--- src/rtl/aes_pkg.sv ---
// Shared AES datapath constants and types for the output-side blocks.
package aes_pkg;

  localparam int AES_BLOCK_W         = 128;
  localparam int AES_BYTE_W          = 8;
  localparam int AES_BYTES_PER_BLOCK = 16;
  localparam int AES_BCNT_W          = $clog2(AES_BYTES_PER_BLOCK);

  // Byte counter value at which the incoming byte completes a block.
  localparam logic [AES_BCNT_W-1:0] AES_LAST_BYTE = AES_BCNT_W'(AES_BYTES_PER_BLOCK - 1);

  typedef logic [AES_BLOCK_W-1:0] aes_block_t;
  typedef logic [AES_BYTE_W-1:0]  aes_byte_t;

endpackage

--- src/rtl/aes_block_fifo.sv ---
// Small block FIFO with a registered head word. A push is accepted when
// not full, or when full and a pop happens in the same cycle.
module aes_block_fifo #(
  parameter int W     = 128,
  parameter int DEPTH = 2,
  localparam int AW   = $clog2(DEPTH),
  localparam int LW   = AW + 1
) (
  input  logic          clk,
  input  logic          rst_,
  input  logic          push_i,
  input  logic [W-1:0]  push_data_i,
  input  logic          pop_i,
  output logic [W-1:0]  head_o,
  output logic          full_o,
  output logic          empty_o,
  output logic [LW-1:0] level_o
);

  logic [W-1:0]  mem_q [DEPTH];
  logic [AW-1:0] wptr_q, wptr_d;
  logic [AW-1:0] rptr_q, rptr_d;
  logic [LW-1:0] level_q, level_d;
  logic [W-1:0]  head_q, head_d;
  logic          pop, push_ok;

  assign empty_o = (level_q == '0);
  assign full_o  = (level_q == LW'(DEPTH));
  assign pop     = pop_i && !empty_o;
  assign push_ok = push_i && (!full_o || pop);

  // Next-state for pointers, occupancy and the registered head word.
  always_comb begin
    wptr_d  = wptr_q;
    rptr_d  = rptr_q;
    level_d = level_q;
    head_d  = head_q;
    if (push_ok) wptr_d = wptr_q + AW'(1);
    if (pop)     rptr_d = rptr_q + AW'(1);
    case ({push_ok, pop})
      2'b10:   level_d = level_q + LW'(1);
      2'b01:   level_d = level_q - LW'(1);
      default: level_d = level_q;
    endcase
    // Head tracks the entry at the next read pointer; when that slot is being
    // written this cycle the incoming word is forwarded. When the FIFO drains
    // the head keeps the last word that was read.
    if (level_d != '0) begin
      if (push_ok && (wptr_q == rptr_d)) head_d = push_data_i;
      else                               head_d = mem_q[rptr_d];
    end
  end

  // Control state, async reset.
  always_ff @(posedge clk or posedge rst_) begin
    if (rst_) begin
      wptr_q  <= '0;
      rptr_q  <= '0;
      level_q <= '0;
      head_q  <= '0;
    end else begin
      wptr_q  <= wptr_d;
      rptr_q  <= rptr_d;
      level_q <= level_d;
      head_q  <= head_d;
    end
  end

  // Storage array; contents are don't-care until written.
  always_ff @(posedge clk) begin
    if (push_ok) mem_q[wptr_q] <= push_data_i;
  end

  assign head_o  = head_q;
  assign level_o = level_q;

endmodule

--- src/rtl/aes_cipher_collector.sv ---
// Reassembles the engine's byte-serial ciphertext into 128-bit blocks and
// queues them for the host behind a valid/ready handshake.
module aes_cipher_collector
  import aes_pkg::*;
#(
  parameter int DEPTH = 2,
  parameter int CNT_W = 16
) (
  input  logic                   clk,
  input  logic                   rst_,
  input  logic [AES_BYTE_W-1:0]  din,
  input  logic                   din_ok,
  input  logic                   clr,
  output logic [AES_BLOCK_W-1:0] out_data,
  output logic                   out_valid,
  input  logic                   out_ready,
  output logic [$clog2(DEPTH):0] level,
  output logic                   overflow,
  output logic [CNT_W-1:0]       blk_count
);

  logic [AES_BLOCK_W-AES_BYTE_W-1:0] sr_q, sr_d;
  logic [AES_BCNT_W-1:0]             bcnt_q, bcnt_d;
  logic                              ovf_q, ovf_d;
  logic [CNT_W-1:0]                  cnt_q, cnt_d;

  logic       byte_acc, blk_done, pop, push_acc;
  logic       fifo_full, fifo_empty;
  aes_block_t blk_word;

  // clr wins over a same-cycle byte strobe; that byte is discarded.
  assign byte_acc = din_ok && !clr;
  assign blk_done = byte_acc && (bcnt_q == AES_LAST_BYTE);
  assign blk_word = {sr_q, din};
  assign pop      = out_valid && out_ready;
  assign push_acc = blk_done && (!fifo_full || pop);

  // Byte assembly, block counter and sticky overflow next-state.
  always_comb begin
    sr_d   = sr_q;
    bcnt_d = bcnt_q;
    ovf_d  = ovf_q;
    cnt_d  = cnt_q;
    if (clr) begin
      bcnt_d = '0;
      ovf_d  = 1'b0;
    end else if (byte_acc) begin
      if (blk_done) begin
        // A rejected block still resets bcnt so the next byte starts fresh.
        bcnt_d = '0;
        if (push_acc) cnt_d = cnt_q + CNT_W'(1);
        else          ovf_d = 1'b1;
      end else begin
        sr_d   = {sr_q[AES_BLOCK_W-2*AES_BYTE_W-1:0], din};
        bcnt_d = bcnt_q + AES_BCNT_W'(1);
      end
    end
  end

  // Assembler and status registers, async reset.
  always_ff @(posedge clk or posedge rst_) begin
    if (rst_) begin
      sr_q   <= '0;
      bcnt_q <= '0;
      ovf_q  <= 1'b0;
      cnt_q  <= '0;
    end else begin
      sr_q   <= sr_d;
      bcnt_q <= bcnt_d;
      ovf_q  <= ovf_d;
      cnt_q  <= cnt_d;
    end
  end

  aes_block_fifo #(
    .W     (AES_BLOCK_W),
    .DEPTH (DEPTH)
  ) u_fifo (
    .clk         (clk),
    .rst_        (rst_),
    .push_i      (blk_done),
    .push_data_i (blk_word),
    .pop_i       (pop),
    .head_o      (out_data),
    .full_o      (fifo_full),
    .empty_o     (fifo_empty),
    .level_o     (level)
  );

  assign out_valid = !fifo_empty;
  assign overflow  = ovf_q;
  assign blk_count = cnt_q;

endmodule

--- config.mk ---
export PLATFORM = ihp-sg13g2
export DESIGN_NAME = aes_cipher_collector
export DESIGN_NICKNAME = d
export VERILOG_FILES = /design/src/rtl/aes_pkg.sv /design/src/rtl/aes_block_fifo.sv /design/src/rtl/aes_cipher_collector.sv
export SDC_FILE = /design/constraint.sdc
export NUM_CORES = 1
export LEC_CHECK = 0
export BUFFER_PORTS_ARGS = -buffer_cell sg13g2_buf_2
export CAP_MARGIN = 20
export CORE_MARGIN = 20
export CORE_UTILIZATION = 55
export CTS_CLUSTER_SIZE = 8
export DETAILED_ROUTE_END_ITERATION = 10
export GPL_TIMING_DRIVEN = 0
export PLACE_DENSITY = 0.83
export SLEW_MARGIN = 5
export SYNTH_ARGS = -nofsm -noshare
export SYNTH_HDL_FRONTEND = slang
export SYNTH_SLANG_ARGS = --single-unit
--- constraint.sdc ---
create_clock -name clk -period 7.95 [get_ports clk]
set_clock_uncertainty 0.05 [all_clocks]
set_input_delay 0 -clock clk [delete_from_list [all_inputs] [get_ports clk]]
set_output_delay 0 -clock clk [all_outputs]
set_load 0.02 [all_outputs]
* After elaboration in Yosys (flattened, before gate mapping)
Memory sizes are Yosys's and may differ from the RTL's. A register that Yosys moved wholly into a read port is not among the register bits. Cells that the tools add are included.
Cells by class: add/sub/neg operators 6, eq/ne operators 5, multiplexer cells 11, bitwise logic cells 2, reduce and logical (&&, ||, !) cells 18
Operators with widths (number):
- adder 16 x 1 -> 16 bit, second input constant | 1
- two-way mux 4 bit | 3
- two-way mux 1 bit | 7
- logical AND 1 bit | 6
- AND reduction 3 bit | 2
- nonzero test 2 bit | 3
- adder 4 x 1 -> 4 bit, second input constant | 1
- equality test 2 bit, second input constant | 2
- equality test 4 bit, second input constant | 1
- one-hot mux 2 bit (2 select lines) | 1
- AND reduction 4 bit | 1
- zero test 1 bit | 3
- adder 1 bit, second input constant | 2
- adder 2 x 1 -> 2 bit, second input constant | 1
- equality test 2 x 1 -> 1 bit, second input constant | 1
- zero test 2 bit | 1
- logical OR 1 bit | 2
- inequality test 2 bit, second input constant | 1
- inverter 1 bit | 2
- subtractor 2 x 1 -> 2 bit, second input constant | 1
Storage, ports and cells: register bits after elaboration 145, bits in writable memories 256, bits of input ports 13, output and inout bits 148, memories 1
Memory list:
- u_fifo.mem_q | words 2, bits a word 128, rd ports 1, clocked after memory_dff 1, write ports 1, line aes_block_fifo.sv:20 | logic [W-1:0] mem_q [DEPTH];

* Logic depth before layout (Yosys ltp)
Gate-level depths: netlist of the first run.
word-level depth 9, mapped depth 12, depth with buffers taken out 5

* Modules after synthesis
Synthesis of the first run repeated with hierarchy kept, for this count alone.
Unflattened totals: cell total of the unflattened synthesis 1879, area, all modules 43297.0 um^2
Modules (own cells, without submodules):
- aes_block_fifo | instances 1, cells an instance 1544, area each 33435.8 um^2
- aes_cipher_collector | instances 1, cells an instance 335, area each 9861.3 um^2

* Worst setup path before layout of the first run
No wires, ideal clock.
path kind reg2reg, start point register bcnt_q[1], end point register u_fifo.head_q[0] (netlist: u_fifo.head_o[0]), read port of u_fifo.mem_q, setup time 0.138 ns, arrival 1.237 ns, data required time 7.762 ns, path slack 6.525 ns, stages on the path, launching flop included 13, clock period less this slack 1.425 ns, cell sequence dfrbpq_1 buf_8 nand4_1 buf_4 or2_1 buf_4 buf_16 o21ai_1 o21ai_1 buf_4 buf_16 buf_16 a221oi_1
On the way: word-level cells in the longest chain between the ends 6, elaborated cells on any way between the ends 7, classes of those cells 3 x eq/ne; 1 x mux; 3 x reduce/logical
RTL lines:
- start: declaration | line aes_cipher_collector.sv:23 | logic [AES_BCNT_W-1:0] bcnt_q, bcnt_d;
- start signal: assignment | line aes_cipher_collector.sv:69 | bcnt_q <= bcnt_d;
- equality test 4 bit (*) | line aes_cipher_collector.sv:33 | assign blk_done = byte_acc && (bcnt_q == AES_LAST_BYTE);
- logical AND 1 bit (*) | line aes_cipher_collector.sv:33
- logical AND 1 bit (*) | line aes_block_fifo.sv:30 | assign push_ok = push_i && (!full_o || pop);
- equality test 2 x 1 -> 1 bit / equality test 2 bit (equally long branches) | line aes_block_fifo.sv:40 | case ({push_ok, pop})
- one-hot mux 2 bit (2 select lines) (*) | line aes_block_fifo.sv:40
- nonzero test 2 bit (*) | line aes_block_fifo.sv:48 | if (level_d != '0) begin
- end: declaration | line aes_block_fifo.sv:24 | logic [W-1:0] head_q, head_d;
Mark *: on every way between the ends. The rest lies on a longest branch, timed or not. A chain may end at the register's enable or synchronous reset.

* Worst setup path after layout of the first run
start point register bcnt_q[1], end point register u_fifo.head_q[66] (netlist: u_fifo.head_o[66]), read port of u_fifo.mem_q
Same word-level chain as after synthesis.

==> summary.md, run 1 <==
| Metric | Value |
|---|---|
| Result of the run | `complete, but fails checks` |
| Violations in the final reports | `fanout limit` |
| Half-perimeter wire length after placement | `65.79 mm` |
| Mapped Avg Cell Area | `21.92 um^2` |
| Post-CTS Setup Inserts | `0` |
| Number of global-route vias before repair | `17300` |
| Final antenna-violating net count | `0` |
| Number of antenna violations at the first check in global routing | `0` |
| Initial DRC count | `1082` |
| Warnings from Yosys | `1` |
| Well tap count | `0` |
| Full die area | `99620 um^2` |
| Wire per inst | `34.36 um` |
| Final routed wirelength across all metal layers | `89.34 mm` |
| Global route overflow | `0` |
| RSZ-0062 raised after global routing | `false` |
| Clock transition at the registers of the reported paths | `0.02 ns` |
| Startpoint of the most critical hold path | `clr` |
| Port Buffers | `157` |
| Number of placed instances with taps included | `2489` |
| Setup TNS after final layout | `0 ns` |
| Count of final max-slew check failures | `0` |
| Required arrival time at the worst endpoint | `8.16 ns` |
| Critical Path Max Stage Delay | `0.65 ns` |
| Final cycle utilization of the critical path | `0.3567` |
| Post-synthesis register bit count | `529` |
| Post-synthesis to final-layout area growth | `21.88%` |
| Number of cells on the worst reg-to-reg path | `15` |
| Worst Slack Setup Final | `5.114 ns` |
| Net count of the finished layout | `2600` |
| Worst hold stages | `3` |
| Total DRC errors in the routed layout | `0` |
| Number of hold violations in the final report | `0` |
| Maximum resistive drop on vdd | `2391 uV` |
| Detailed Routing Iterations Pass 1 | `5` |
| Leading post-synthesis cells by cell area | `sg13g2_dfrbpq_1, sg13g2_mux2_1, sg13g2_o21ai_1` |
| Worst Max-Slew Pin Slew | `0.8697 ns` |
| Crit path cell chain | `buf_8 > nand4_1 > buf_4 > or2_1 > buf_4 > buf_16 > buf_1 > o21ai_1 > o21ai_1 > buf_4 > buf_16 > buf_1 > buf_16 > buf_1 > a221oi_1` |
| Max-fanout violation count | `1` |
| Core Rows | `72` |
| Number of cells in the finished layout apart from fillers | `2600` |
| Antenna cell count | `0` |
| Setup WS pre-CTS | `5.115 ns` |
| Post-synthesis cell type with the largest combined area | `sg13g2_dfrbpq_1` |
| Slowest stage cell, crit path | `sg13g2_buf_1` |
| Effective utilization at floorplan | `0.5582` |
| Max-cap violations | `0` |
| Clock root buffer | `sg13g2_buf_8` |
| Clock tree from TritonCTS | `done` |
| Number of buffers on the longest clock path | `3` |
| Dominant synthesized flop cell | `sg13g2_dfrbpq_1` |
| Total power after layout | `7.043 mW` |
| Y dimension of the die | `315.6 um` |
| Worst min-delay path category | `primary input to flop` |
| Number of buffers inserted during clock tree synthesis | `84` |
| Global-route wire length before repair | `133.0 mm` |
| P per Cell Area | `138.3 nW/um^2` |
| Core box area | `74850 um^2` |
| Count of boundary I/O pins | `161` |
| Crit path max fanout | `8` |
| H-tree levels | `4` |
| Worst setup slack for register-to-register paths | `5.11 ns` |
| Mean number of vias per cell | `6.508` |
| Filler instances | `3124` |
| Distinct cell type count after synthesis | `33` |
| Share of the yosys chip area belonging to registers | `0.6202` |
| Max-slew headroom at the worst pin | `0.6531` |
| Worst r2r dst | `u_fifo.head_o[66]` |
| Maximum number of pins on one net before global-route repair | `17` |
| First element of the critical path | `bcnt_q[1]` |
| Horiz. Die Dim | `315.6 um` |
| Capture endpoint of the worst hold path | `bcnt_q[0]` |
| Finish-stage setup viols | `0` |
| GRT Util Overall | `0.1154` |
| Fraction of layout cells with a size suffix above 1 | `0.1454` |
| Via count | `16920` |
| Clk Latency, worst-skew pair | `0.41 ns` |
| Worst hold slack after final layout | `0.06937 ns` |
| Crit path arrival time | `3.05 ns` |
| Portion of synthesized cell area occupied by the leading cell type | `0.6202` |
| Cell area after technology mapping | `41780 um^2` |
| Leakage power | `1932 nW` |
| Final critical path time including I/O delays and setup | `2.836 ns` |
| Category of the critical setup timing path | `flop to flop` |
| Source of the worst register-to-register timing path | `bcnt_q[1]` |
| Post-Syn Instances | `1906` |
| Capturing element type of the critical path | `flop` |
| Highest attainable clock frequency | `0.3526 GHz` |
| Number of sinks on the clock net | `529` |
| Final Wtd Congestion | `0.5003` |
| Startpoint type of the worst setup path | `flop` |
Yosys cell counts, types with 14 or more instances:
| cell | number |
|---|---|
| sg13g2_nand2b_1 | 130 |
| sg13g2_inv_1 | 131 |
| sg13g2_buf_2 | 31 |
| sg13g2_buf_8 | 33 |
| sg13g2_o21ai_1 | 255 |
| sg13g2_a221oi_1 | 128 |
| sg13g2_buf_1 | 32 |
| sg13g2_buf_4 | 39 |
| sg13g2_mux2_1 | 257 |
| sg13g2_dfrbpq_1 | 529 |
| sg13g2_nand2_1 | 130 |
| sg13g2_nor2_1 | 135 |
| sg13g2_xnor2_1 | 14 |
critical path: cells and delay by family, from the launching register on:
kind / cells / cell delay (ns)
AOI/OAI and AO/OA: 3 / 0.37
buffers and inverters: 10 / 1.96
DFF: 1 / 0.18
and+or+nand+nor: 2 / 0.12
cell families after synthesis:
| family | count (synthesis) | synth area share |
|---|---|---|
| compound gates | 386 | 0.1006 |
| xor+xnor | 24 | 0.008337 |
| buf+inv | 279 | 0.07564 |
| flops | 529 | 0.6202 |
| mux | 257 | 0.1116 |
| other cells | 1 | 0.0001737 |
| simple gates | 430 | 0.08342 |
placed cells by master, fill, tap and decap left out, types with 2 or more instances in the layout:
cell type / count
sg13g2_a221oi_1: 128
sg13g2_and2_1: 4
sg13g2_buf_1: 203
sg13g2_buf_16: 110
sg13g2_buf_2: 188
sg13g2_buf_4: 39
sg13g2_buf_8: 34
sg13g2_dfrbpq_1: 529
sg13g2_dlygate4sd3_1: 12
sg13g2_inv_1: 132
sg13g2_mux2_1: 257
sg13g2_nand2_1: 130
sg13g2_nand2b_1: 130
sg13g2_nand3_1: 5
sg13g2_nand4_1: 6
sg13g2_nor2_1: 135
sg13g2_nor2b_1: 4
sg13g2_nor3_1: 4
sg13g2_nor3_2: 3
sg13g2_o21ai_1: 255
sg13g2_or2_1: 2
sg13g2_tiehi: 256
sg13g2_xnor2_1: 14
sg13g2_xor2_1: 10
state kept, by name (all words and copies together), names as in the netlist:
register and cells:
blk_count 16, u_fifo.level_o 2, sr_q 120, overflow 1, u_fifo.mem_q 256, u_fifo.wptr_q 1, bcnt_q 4, u_fifo.rptr_q 1
u_fifo.head_o 128
worst max-delay path by stage:
| stage | end | slack (ns) |
|---|---|---|
| finish | u_fifo.head_o[66] | 5.11 |
| CTS | u_fifo.head_o[49] | 5.07 |
| global placement | bcnt_q[1] | 1.10 |
| floorplan | bcnt_q[0] | 3.08 |
| detailed placement | u_fifo.head_o[69] | 5.12 |
| global route | u_fifo.head_o[49] | 4.93 |
through the flow:
| stage | utilization | cell area [um^2] |
|---|---|---|
| floorplan | - | 43630 |
| global placement | 0.6019 | 45060 |
| detailed placement | 0.6185 | 46300 |
| CTS | 0.6803 | 50920 |
| global route | 0.6803 | 50920 |
| finish | 0.6803 | 50920 |
what timing repair did:
| action | CTS | global route |
|---|---|---|
| resized for setup | 0 | 0 |
| hold buffers | 12 | 0 |
| endpoints found under the hold margin | 39 | 0 |
power breakdown:
| group | total, mW | switching [mW] | internal [mW] |
|---|---|---|---|
| clock network | 2.61 | 0.832 | 1.78 |
| registers | 3.98 | 0.121 | 3.86 |
| logic | 0.448 | 0.303 | 0.145 |
| total | 7.04 | 1.26 | 5.79 |
layer usage:
layer	wire length (um)	share of wire	vias up	GRT usage
Metal5	70	0.00078	-	0
Metal4	4766	0.053	10	0.006001
Metal2	47070	0.53	8127	0.2951
Metal3	37440	0.42	647	0.1734
Metal1	-	-	8136	-
final cells by class:
class                      instances  area (um^2)  share of cell area
tie                              256         1858             0.03648
inverter                         131        713.1             0.01400
buffer                           148         2448             0.04806
clock buffer                      98         4424             0.08686
sequential                       529        25920              0.5089
multi-input combinational       1097        12700              0.2494
clock inverter                     1        5.443           0.0001069
timing repair buffer             340         2861             0.05619
Note: power is estimated with default switching activity, not from simulation.
==> run 2: changes to the inputs <==
--- a/config.mk
+++ b/config.mk
@@ -5,6 +5,7 @@
 export SDC_FILE = /design/constraint.sdc
 export NUM_CORES = 1
 export LEC_CHECK = 0
+export ABC_AREA = 1
 export BUFFER_PORTS_ARGS = -buffer_cell sg13g2_buf_2
 export CAP_MARGIN = 20
 export CORE_MARGIN = 20
@@ -12,7 +13,7 @@
 export CTS_CLUSTER_SIZE = 8
 export DETAILED_ROUTE_END_ITERATION = 10
 export GPL_TIMING_DRIVEN = 0
-export PLACE_DENSITY = 0.83
+export PLACE_DENSITY = 0.82
 export SLEW_MARGIN = 5
 export SYNTH_ARGS = -nofsm -noshare
 export SYNTH_HDL_FRONTEND = slang
==> constraint.sdc (replaced) <==
create_clock -name clk -period 2.7 [get_ports clk]
set_clock_uncertainty 0.05 [all_clocks]
set_input_delay 0 -clock clk [delete_from_list [all_inputs] [get_ports clk]]
set_output_delay 0 -clock clk [all_outputs]
set_load 0.02 [all_outputs]
==> run 2 against run 1 <==
Compared with the run above:
- the run still ends with fanout limit unresolved
- worst hold slack improved by 0.17 ns
- die area rose by 5.5%
- flip-flop and latch count did not move
- count of clock-buffer cells in the layout did not move
- register-to-register slack got worse by 4.8 ns
- via count rose by 25%
- maximum frequency rose by 18%
- core utilization barely moved
- worst setup slack got worse by 4.8 ns
- largest cell class unchanged
- highest routed layer unchanged
==> summary.md, run 2 <==
| Metric | Value |
|---|---|
| Global route overflow | `0 (unchanged)` |
| Y dimension of the die | `324.2 um (+2.7%)` |
| Required arrival time at the worst endpoint | `2.85 ns (-5.31 ns)` |
| Mean number of vias per cell | `6.299 (-3.2%)` |
| Clk Latency, worst-skew pair | `0.32 ns (-0.09 ns)` |
| Total power after layout | `31.21 mW (+340%)` |
| Leakage power | `2009 nW (+4.0%)` |
| Most frequent cell on the critical path | `sg13g2_nand2_2` |
| Via count | `21080 (+25%)` |
| Capturing element type of the critical path | `flop` |
| Total DRC errors in the routed layout | `0 (unchanged)` |
| Final Wtd Congestion | `0.5193 (+3.8%)` |
| Finish-stage setup viols | `0 (unchanged)` |
| Half-perimeter wire length after placement | `75.07 mm (+14%)` |
| Max-fanout violation count | `1 (unchanged)` |
| Wire per inst | `30.38 um (-12%)` |
| Worst Max-Slew Pin Slew | `0.3625 ns (-0.5072 ns)` |
| RSZ-0062 raised after global routing | `false` |
| Category of the critical setup timing path | `flop to flop` |
| Post-Syn Instances | `2596 (+36%)` |
| Dominant synthesized flop cell | `sg13g2_dfrbpq_1` |
| Share of the yosys chip area belonging to registers | `0.5834 (-0.03679)` |
| Worst min-delay path category | `primary input to async pin` |
| Max-cap violations | `0 (unchanged)` |
| Initial DRC count | `1511 (+40%)` |
| Flop pwr share | `0.425 (-0.140)` |
| Portion of synthesized cell area occupied by the leading cell type | `0.5834 (-0.03679)` |
| Crit path cell chain | `nand2_2 > nor3_2 > nand3_1 > buf_4 > inv_8 > buf_1 > nand2_2 > nand2_2 > nand3_1 > nand2_2 > buf_4 > buf_8 > buf_2 > buf_4 > buf_1 > nor3_1 > nor2_2` |
| Number of hold violations in the final report | `0 (unchanged)` |
| Switching Fraction | `0.2936 (+0.1153)` |
| Flip-flop count of the largest register after layout | `256 (unchanged)` |
| Leading post-synthesis cells by cell area | `sg13g2_dfrbpq_1, sg13g2_o21ai_1, sg13g2_nand2_1` |
| Final antenna-violating net count | `0 (unchanged)` |
| Fraction of layout cells with a size suffix above 1 | `0.1939 (+0.04852)` |
| Net count of the finished layout | `3347 (+29%)` |
| Distinct cell type count after synthesis | `29 (-12%)` |
| Fraction of power consumed by combinational cells | `0.328 (+0.264)` |
| Mapped Avg Cell Area | `17.11 um^2 (-22%)` |
| Internal power component | `22.05 mW (+280%)` |
| Post-synthesis cell type with the largest combined area | `sg13g2_dfrbpq_1` |
| Number of placed instances with taps included | `3237 (+30%)` |
| Number of buffers inserted during clock tree synthesis | `84 (unchanged)` |
| Most frequent cell after synthesis | `sg13g2_dfrbpq_1` |
| Startpoint type of the worst setup path | `flop` |
| Number of global-route vias before repair | `20960 (+21%)` |
| Max-slew headroom at the worst pin | `0.8554 (+0.2023)` |
| Slowest stage cell, crit path | `sg13g2_buf_2` |
| Filler instances | `3513 (+12%)` |
| Warnings from Yosys | `1 (unchanged)` |
| Cell area after technology mapping | `44420 um^2 (+6.3%)` |
| Full die area | `105100 um^2 (+5.5%)` |
| Maximum number of pins on one net before global-route repair | `17 (unchanged)` |
| Count of final max-slew check failures | `0 (unchanged)` |
| NetSw | `9.164 mW (+630%)` |
| Final cycle utilization of the critical path | `0.8871 (+0.5304)` |
| Critical Path Max Stage Delay | `0.24 ns (-0.41 ns)` |
| Global-route wire length before repair | `153.4 mm (+15%)` |
| Highest attainable clock frequency | `0.4175 GHz (+18%)` |
| Number of cells in the finished layout apart from fillers | `3347 (+29%)` |
| Crit path arrival time | `2.54 ns (-0.51 ns)` |
| Result of the run | `complete, but fails checks` |
| Clock root buffer | `sg13g2_buf_16` |
| Leading cell types in the layout, fill and taps excluded | `sg13g2_dfrbpq_1, sg13g2_o21ai_1, sg13g2_nand2_1` |
| Post-synthesis register bit count | `529 (unchanged)` |
| Number of buffers on the longest clock path | `3 (unchanged)` |
| Well tap count | `0 (unchanged)` |
| GRT Util Overall | `0.1230 (+0.007588)` |
| Core Rows | `74 (+2.8%)` |
| Violations in the final reports | `fanout limit` |
| Detailed Routing Iterations Pass 1 | `5 (unchanged)` |
| Most common library cell in the layout ignoring fill and taps | `sg13g2_dfrbpq_1` |
| Number of sinks on the clock net | `529 (unchanged)` |
| Effective utilization at floorplan | `0.5598 (+0.001573)` |
| Clock transition at the registers of the reported paths | `0.02 ns (about the same)` |
| Number of antenna violations at the first check in global routing | `0 (unchanged)` |
| Core box area | `79350 um^2 (+6.0%)` |
| Final routed wirelength across all metal layers | `101.7 mm (+14%)` |
| Final critical path time including I/O delays and setup | `2.395 ns (-0.4405 ns)` |
| Horiz. Die Dim | `324.2 um (+2.7%)` |
| Post-synthesis to final-layout area growth | `21.62%` |
| P per Cell Area | `577.8 nW/um^2 (+320%)` |
| Register containing the most flip-flops in the final layout | `u_fifo.mem_q` |
| Maximum resistive drop on vdd | `7530 uV (+220%)` |
| Clock tree from TritonCTS | `done` |
| Antenna cell count | `0 (unchanged)` |
| H-tree levels | `4 (unchanged)` |
| Count of boundary I/O pins | `161 (unchanged)` |
| Synth top cells by count | `sg13g2_dfrbpq_1, sg13g2_o21ai_1, sg13g2_nand2_1` |
| Crit path max fanout | `8 (unchanged)` |
| Port Buffers | `160 (+1.9%)` |
| Clock share of power | `0.247 (-0.124)` |
-- run 2: changes by cell type after synthesis, moves of 42 or more --
| cell | change |
|---|---|
| sg13g2_a221oi_1 | -128 |
| sg13g2_nand2_1 | +264 |
| sg13g2_o21ai_1 | +249 |
| sg13g2_nor3_1 | +126 |
| sg13g2_nor2_2 | +243 |
| sg13g2_buf_2 | +42 |
| sg13g2_a21oi_1 | +131 |
| sg13g2_mux2_1 | -257 |
-- run 2: per-layer routing --
layer	vias to the layer above	GRT usage	routed length (um)
Metal1	10110	-	-
Metal2	9881	0.3088	50400
Metal3	1066	0.1851	42830
Metal4	24	0.01045	8069
Metal5	-	0.001289	382
-- run 2: what timing repair did --
item	in CTS	in global routing
gates resized for setup	0	2
endpoints found under the hold margin	38	0
setup buffers	0	0
hold buffers	12	0
endpoints found under the setup margin	25	61
-- run 2: area by class of cell --
cell class              count  area [um^2]  area share
plain buffers             191         2399     0.04440
clock buffers              98         4445     0.08229
clock inverters             1        5.443   0.0001008
inverters                 145        807.4     0.01495
multi-input cells        1730        15290      0.2831
flip-flops and latches    529        25920      0.4797
tie cells                 256         1858     0.03439
repair buffers            397         3300     0.06109
-- run 2: worst max-delay path: cells and delay by family (launching register included) --
kind / cells / cell delay [ns]
buf+inv: 8 / 1.23
simple gates: 9 / 0.78
flops: 1 / 0.22
-- run 2: power groups by stage --
stage	clock network [mW]	registers [mW]	logic [mW]
floorplan	0	13.7	6.36
global placement	0	13.4	9.37
detailed placement	0	13.3	10.1
CTS	7.70	13.3	10.3
global route	7.98	13.4	11.2
finish	7.72	13.3	10.2
-- run 2: kinds of logic after synthesis --
group,count (synthesis),synth area share
buffers and inverters,336,0.07214
other,1,0.0001634
XOR/XNOR,17,0.005555
AND/OR/NAND/NOR,1075,0.2083
flip-flops,529,0.5834
AO/OA/AOI/OAI,638,0.1304
-- run 2: path summary, 6_finish.rpt --
check | from | endpoint | slack (ns) | depth (start not counted)
min reg2reg | u_fifo.mem_q[1][34] | u_fifo.mem_q[1][34] | 0.24 | 2
max in group asynchronous | rst_ | u_fifo.head_o[87] | 1.39 | 7
max reg2reg | bcnt_q[0] | u_fifo.head_o[32] | 0.30 | 17
min | rst_ | sr_q[99] | 0.24 | 4
max | bcnt_q[0] | u_fifo.head_o[32] | 0.30 | 17
min in group clk | u_fifo.mem_q[1][34] | u_fifo.mem_q[1][34] | 0.24 | 2
-- run 2: per-stage QoR --
stage | TNS, ns | worst slack, ns | area, um^2 | util | hold WS, ns
5_1_grt | 0 | 0.07851 | 54020 | 0.6808 | 0.2312
3_5_place_dp | -0.1707 | -0.03882 | 49380 | 0.6223 | 0.1096
2_1_floorplan | 0 | 0.1116 | 46270 | - | 0.008720
6_report | 0 | 0.3048 | 54020 | 0.6808 | 0.2357
4_1_cts | 0 | 0.006825 | 54020 | 0.6808 | 0.2134
3_3_place_gp | -230.41 | -0.9855 | 47720 | 0.6014 | 0.09844
==> run 3: changes to the inputs <==
--- a/config.mk
+++ b/config.mk
@@ -10,6 +10,7 @@
 export CAP_MARGIN = 20
 export CORE_MARGIN = 20
 export CORE_UTILIZATION = 55
+export CTS_BUF_LIST = sg13g2_buf_2
 export CTS_CLUSTER_SIZE = 8
 export DETAILED_ROUTE_END_ITERATION = 10
 export GPL_TIMING_DRIVEN = 0
==> run 3 against run 2 <==
Compared with the run above:
- the run still ends with fanout limit unresolved
- sequential share of layout area increased by 2.1 points
- worst setup slack got worse by 0.039 ns
- register-to-register slack got worse by 0.04 ns
- worst hold slack got worse by 0.15 ns
- die area unchanged
- sequential power about the same
- non-clock buffer count increased by 14
- cell area decreased by 4.3%
- flip-flop and latch count unchanged
- cell count increased by 4.4%
- combinational power about the same
- critical path type unchanged
- largest power group unchanged
==> summary.md, run 3 (same netlist as run 2, synthesis figures left out) <==
| Metric | Value |
|---|---|
| Number of global-route vias before repair | `21220 (+1.2%)` |
| Final critical path time including I/O delays and setup | `2.434 ns (+0.03923 ns)` |
| Global-route wire length before repair | `149.7 mm (-2.4%)` |
| Max-cap violations | `0 (unchanged)` |
| Final instance area | `51710 um^2 (-4.3%)` |
| Crit path arrival time | `2.88 ns (+0.34 ns)` |
| Switching Fraction | `0.3235 (+0.02998)` |
| Number of cells on the worst reg-to-reg path | `19 (+2)` |
| RSZ-0062 raised after global routing | `false` |
| Fraction of layout cells with a size suffix above 1 | `0.2101 (+0.01623)` |
| Leading cell types in the layout, fill and taps excluded | `sg13g2_dfrbpq_1, sg13g2_o21ai_1, sg13g2_buf_2` |
| Mean number of vias per cell | `6.020 (-4.4%)` |
| Full die area | `105100 um^2 (unchanged)` |
| Violations in the final reports | `fanout limit` |
| Half-perimeter wire length after placement | `75.07 mm (unchanged)` |
| Required arrival time at the worst endpoint | `3.14 ns (+0.29 ns)` |
| Most frequent cell on the critical path | `sg13g2_nand2_2` |
| Final cycle utilization of the critical path | `0.9017 (+0.01453)` |
| Routed Metal2 length | `48.99 mm (-2.8%)` |
| Global route overflow | `0 (unchanged)` |
| Detailed Routing Iterations Pass 1 | `5 (unchanged)` |
| Critical Path Max Stage Delay | `0.24 ns (about the same)` |
| Category of the critical setup timing path | `flop to flop` |
| GRT Util Overall | `0.1193 (-0.003706)` |
| Internal power component | `18.06 mW (-18%)` |
| Leakage power | `2024 nW (+0.72%)` |
| Routed wire length on Metal4 | `6.820 mm (-15%)` |
| Slowest stage cell, crit path | `sg13g2_buf_1` |
| Effective utilization at floorplan | `0.5598 (unchanged)` |
| Max-slew headroom at the worst pin | `0.8478 (-0.007607)` |
| Crit path cell chain | `nand2_2 > nor3_2 > nand3_1 > buf_4 > inv_8 > buf_1 > nand2_2 > nand2_2 > nand2_2 > nand2_2 > nand2_2 > buf_4 > nor2_2 > buf_16 > buf_8 > buf_16 > buf_1 > nor2_2 > nor2_2` |
| Fraction of power consumed by combinational cells | `0.381 (+0.053)` |
| Capturing element type of the critical path | `flop` |
| Number of buffers on the longest clock path | `4 (+1)` |
| Worst hold slack after final layout | `0.08187 ns (-0.1539 ns)` |
| Register containing the most flip-flops in the final layout | `u_fifo.mem_q` |
| Horiz. Die Dim | `324.2 um (unchanged)` |
| NetSw | `8.639 mW (-5.7%)` |
| Final routed wirelength across all metal layers | `98.76 mm (-2.9%)` |
| Well tap count | `0 (unchanged)` |
| Wire per inst | `28.27 um (-6.9%)` |
| Maximum resistive drop on vdd | `8644 uV (+15%)` |
| Count of final max-slew check failures | `0 (unchanged)` |
| Final Wtd Congestion | `0.5193 (unchanged)` |
| Number of sinks on the clock net | `529 (unchanged)` |
| Most common library cell in the layout ignoring fill and taps | `sg13g2_dfrbpq_1` |
| Startpoint type of the worst setup path | `flop` |
| Worst min-delay path category | `primary input to flop` |
| Count of boundary I/O pins | `161 (unchanged)` |
| Flop pwr share | `0.493 (+0.068)` |
| Clock transition at the registers of the reported paths | `0.06 ns (+0.04 ns)` |
| Clock tree from TritonCTS | `done` |
| Post-synthesis to final-layout area growth | `16.42%` |
| Levels on crit path | `19 (+2)` |
| P per Cell Area | `516.4 nW/um^2 (-11%)` |
| Flip-flop count of the largest register after layout | `256 (unchanged)` |
| Core Rows | `74 (unchanged)` |
| Family with the most delay on the worst path | `buffers and inverters` |
| Y dimension of the die | `324.2 um (unchanged)` |
| Maximum number of pins on one net before global-route repair | `17 (unchanged)` |
| Initial DRC count | `1304 (-14%)` |
| Clock share of power | `0.126 (-0.121)` |
| Antenna cell count | `0 (unchanged)` |
| Crit path max fanout | `8 (unchanged)` |
| Result of the run | `complete, but fails checks` |
| Clock root buffer | `sg13g2_buf_2` |
| H-tree levels | `5 (+1)` |
| Port Buffers | `160 (unchanged)` |
| Net count of the finished layout | `3449 (+3.0%)` |
| Number of buffers inserted during clock tree synthesis | `172 (+100%)` |
| Highest attainable clock frequency | `0.4108 GHz (-1.6%)` |
| Total DRC errors in the routed layout | `0 (unchanged)` |
| Number of antenna violations at the first check in global routing | `1 (+1)` |
| Sum of Metal3 wire segment lengths after detailed routing | `42.73 mm (-0.23%)` |
| Number of hold violations in the final report | `0 (unchanged)` |
| Final antenna-violating net count | `0 (unchanged)` |
| Worst Max-Slew Pin Slew | `0.3816 ns (+0.01907 ns)` |
| Finish-stage setup viols | `0 (unchanged)` |
| Placed cell areas | `49380 um^2 (unchanged)` |
| Core box area | `79350 um^2 (unchanged)` |
| Worst path buffer plus inverter count | `8 (unchanged)` |
| Max-fanout violation count | `1 (unchanged)` |
| Via count | `21030 (-0.26%)` |
| Worst hold stages | `6` |
| Clk Latency, worst-skew pair | `0.64 ns (+0.32 ns)` |
==> run 3: cell types whose count changed in the layout (fill, tap and decap cells not counted) <==
cell | before | now
sg13g2_inv_1 | 142 | 189
sg13g2_dlygate4sd3_1 | 12 | 26
sg13g2_inv_2 | 3 | 9
sg13g2_buf_16 | 111 | 13
sg13g2_buf_2 | 235 | 412
==> run 3: path summary, 6_finish.rpt <==
| path | from | to | slack, ns |
|---|---|---|---|
| max | bcnt_q[0] | u_fifo.head_o[28] | 0.27 |
| min in group asynchronous | rst_ | u_fifo.head_o[14] | 0.34 |
| max in group asynchronous | rst_ | u_fifo.head_o[91] | 1.34 |
| max reg2reg | bcnt_q[0] | u_fifo.head_o[28] | 0.27 |
| min | din[4] | u_fifo.head_o[4] | 0.08 |
| min reg2reg | u_fifo.mem_q[0][68] | u_fifo.mem_q[0][68] | 0.24 |
==> run 3: layout make-up <==
cell class	count	area (um^2)
Inverter	145	807.4
Sequential cell	529	25920
Tie cell	256	1858
Timing Repair Buffer	411	3529
Fill cell	3875	27640
Multi-Input combinational cell	1730	15290
Buffer	191	2399
Clock inverter	54	304.8
Clock buffer	177	1606
==> run 3: repair_timing <==
action,in CTS,in global routing
hold endpoints to repair,75,2
gates cloned,0,0
gates resized for setup,1,1
pin swaps,0,0
setup buffers,0,0
hold buffers,24,2
setup endpoints to repair,25,13
==> run 3: per-layer routing <==
| metal | GRT usage | part of all wire | vias up |
|---|---|---|---|
| Metal5 | 0.0002256 | 0.0023 | - |
| Metal4 | 0.008363 | 0.069 | 21 |
| Metal3 | 0.1860 | 0.43 | 883 |
| Metal2 | 0.2943 | 0.50 | 9801 |
| Metal1 | - | - | 10320 |
==> run 3: worst register-to-register path: stages (launching register included) <==
cell and delay, ns:
sg13g2_dfrbpq_1 0.23, sg13g2_nand2_2 0.09, sg13g2_nor3_2 0.11, sg13g2_nand3_1 0.09
sg13g2_buf_4 0.13, sg13g2_inv_8 0.03, sg13g2_buf_1 0.24, sg13g2_nand2_2 0.12
sg13g2_nand2_2 0.06, sg13g2_nand2_2 0.05, sg13g2_nand2_2 0.03, sg13g2_nand2_2 0.04
sg13g2_buf_4 0.09, sg13g2_nor2_2 0.13, sg13g2_buf_16 0.14, sg13g2_buf_8 0.14
sg13g2_buf_16 0.10, sg13g2_buf_1 0.22, sg13g2_nor2_2 0.13, sg13g2_nor2_2 0.06
==> run 3: stage by stage <==
stage | setup WS [ns] | TNS [ns] | total power [mW] | instances | util
final | 0.2655 | 0 | 26.70 | 3493 | 0.6517
after global routing | 0.06956 | 0 | 28.02 | 3493 | 0.6517
after CTS | 0.03586 | 0 | 26.66 | 3491 | 0.6512
after detailed placement | -0.03882 | -0.1707 | 23.44 | 3237 | 0.6223
after global placement | -0.9855 | -230.41 | 22.72 | 3011 | 0.6014
after floorplan | 0.1116 | 0 | 20.09 | 2851 | -
==> run 3: power groups by stage <==
stage	Clock, mW	Sequential [mW]	Combinational, mW
after floorplan	0	13.7	6.36
after global placement	0	13.4	9.37
after detailed placement	0	13.3	10.1
after CTS	3.30	13.2	10.2
after global routing	3.68	13.2	11.1
final	3.38	13.2	10.2
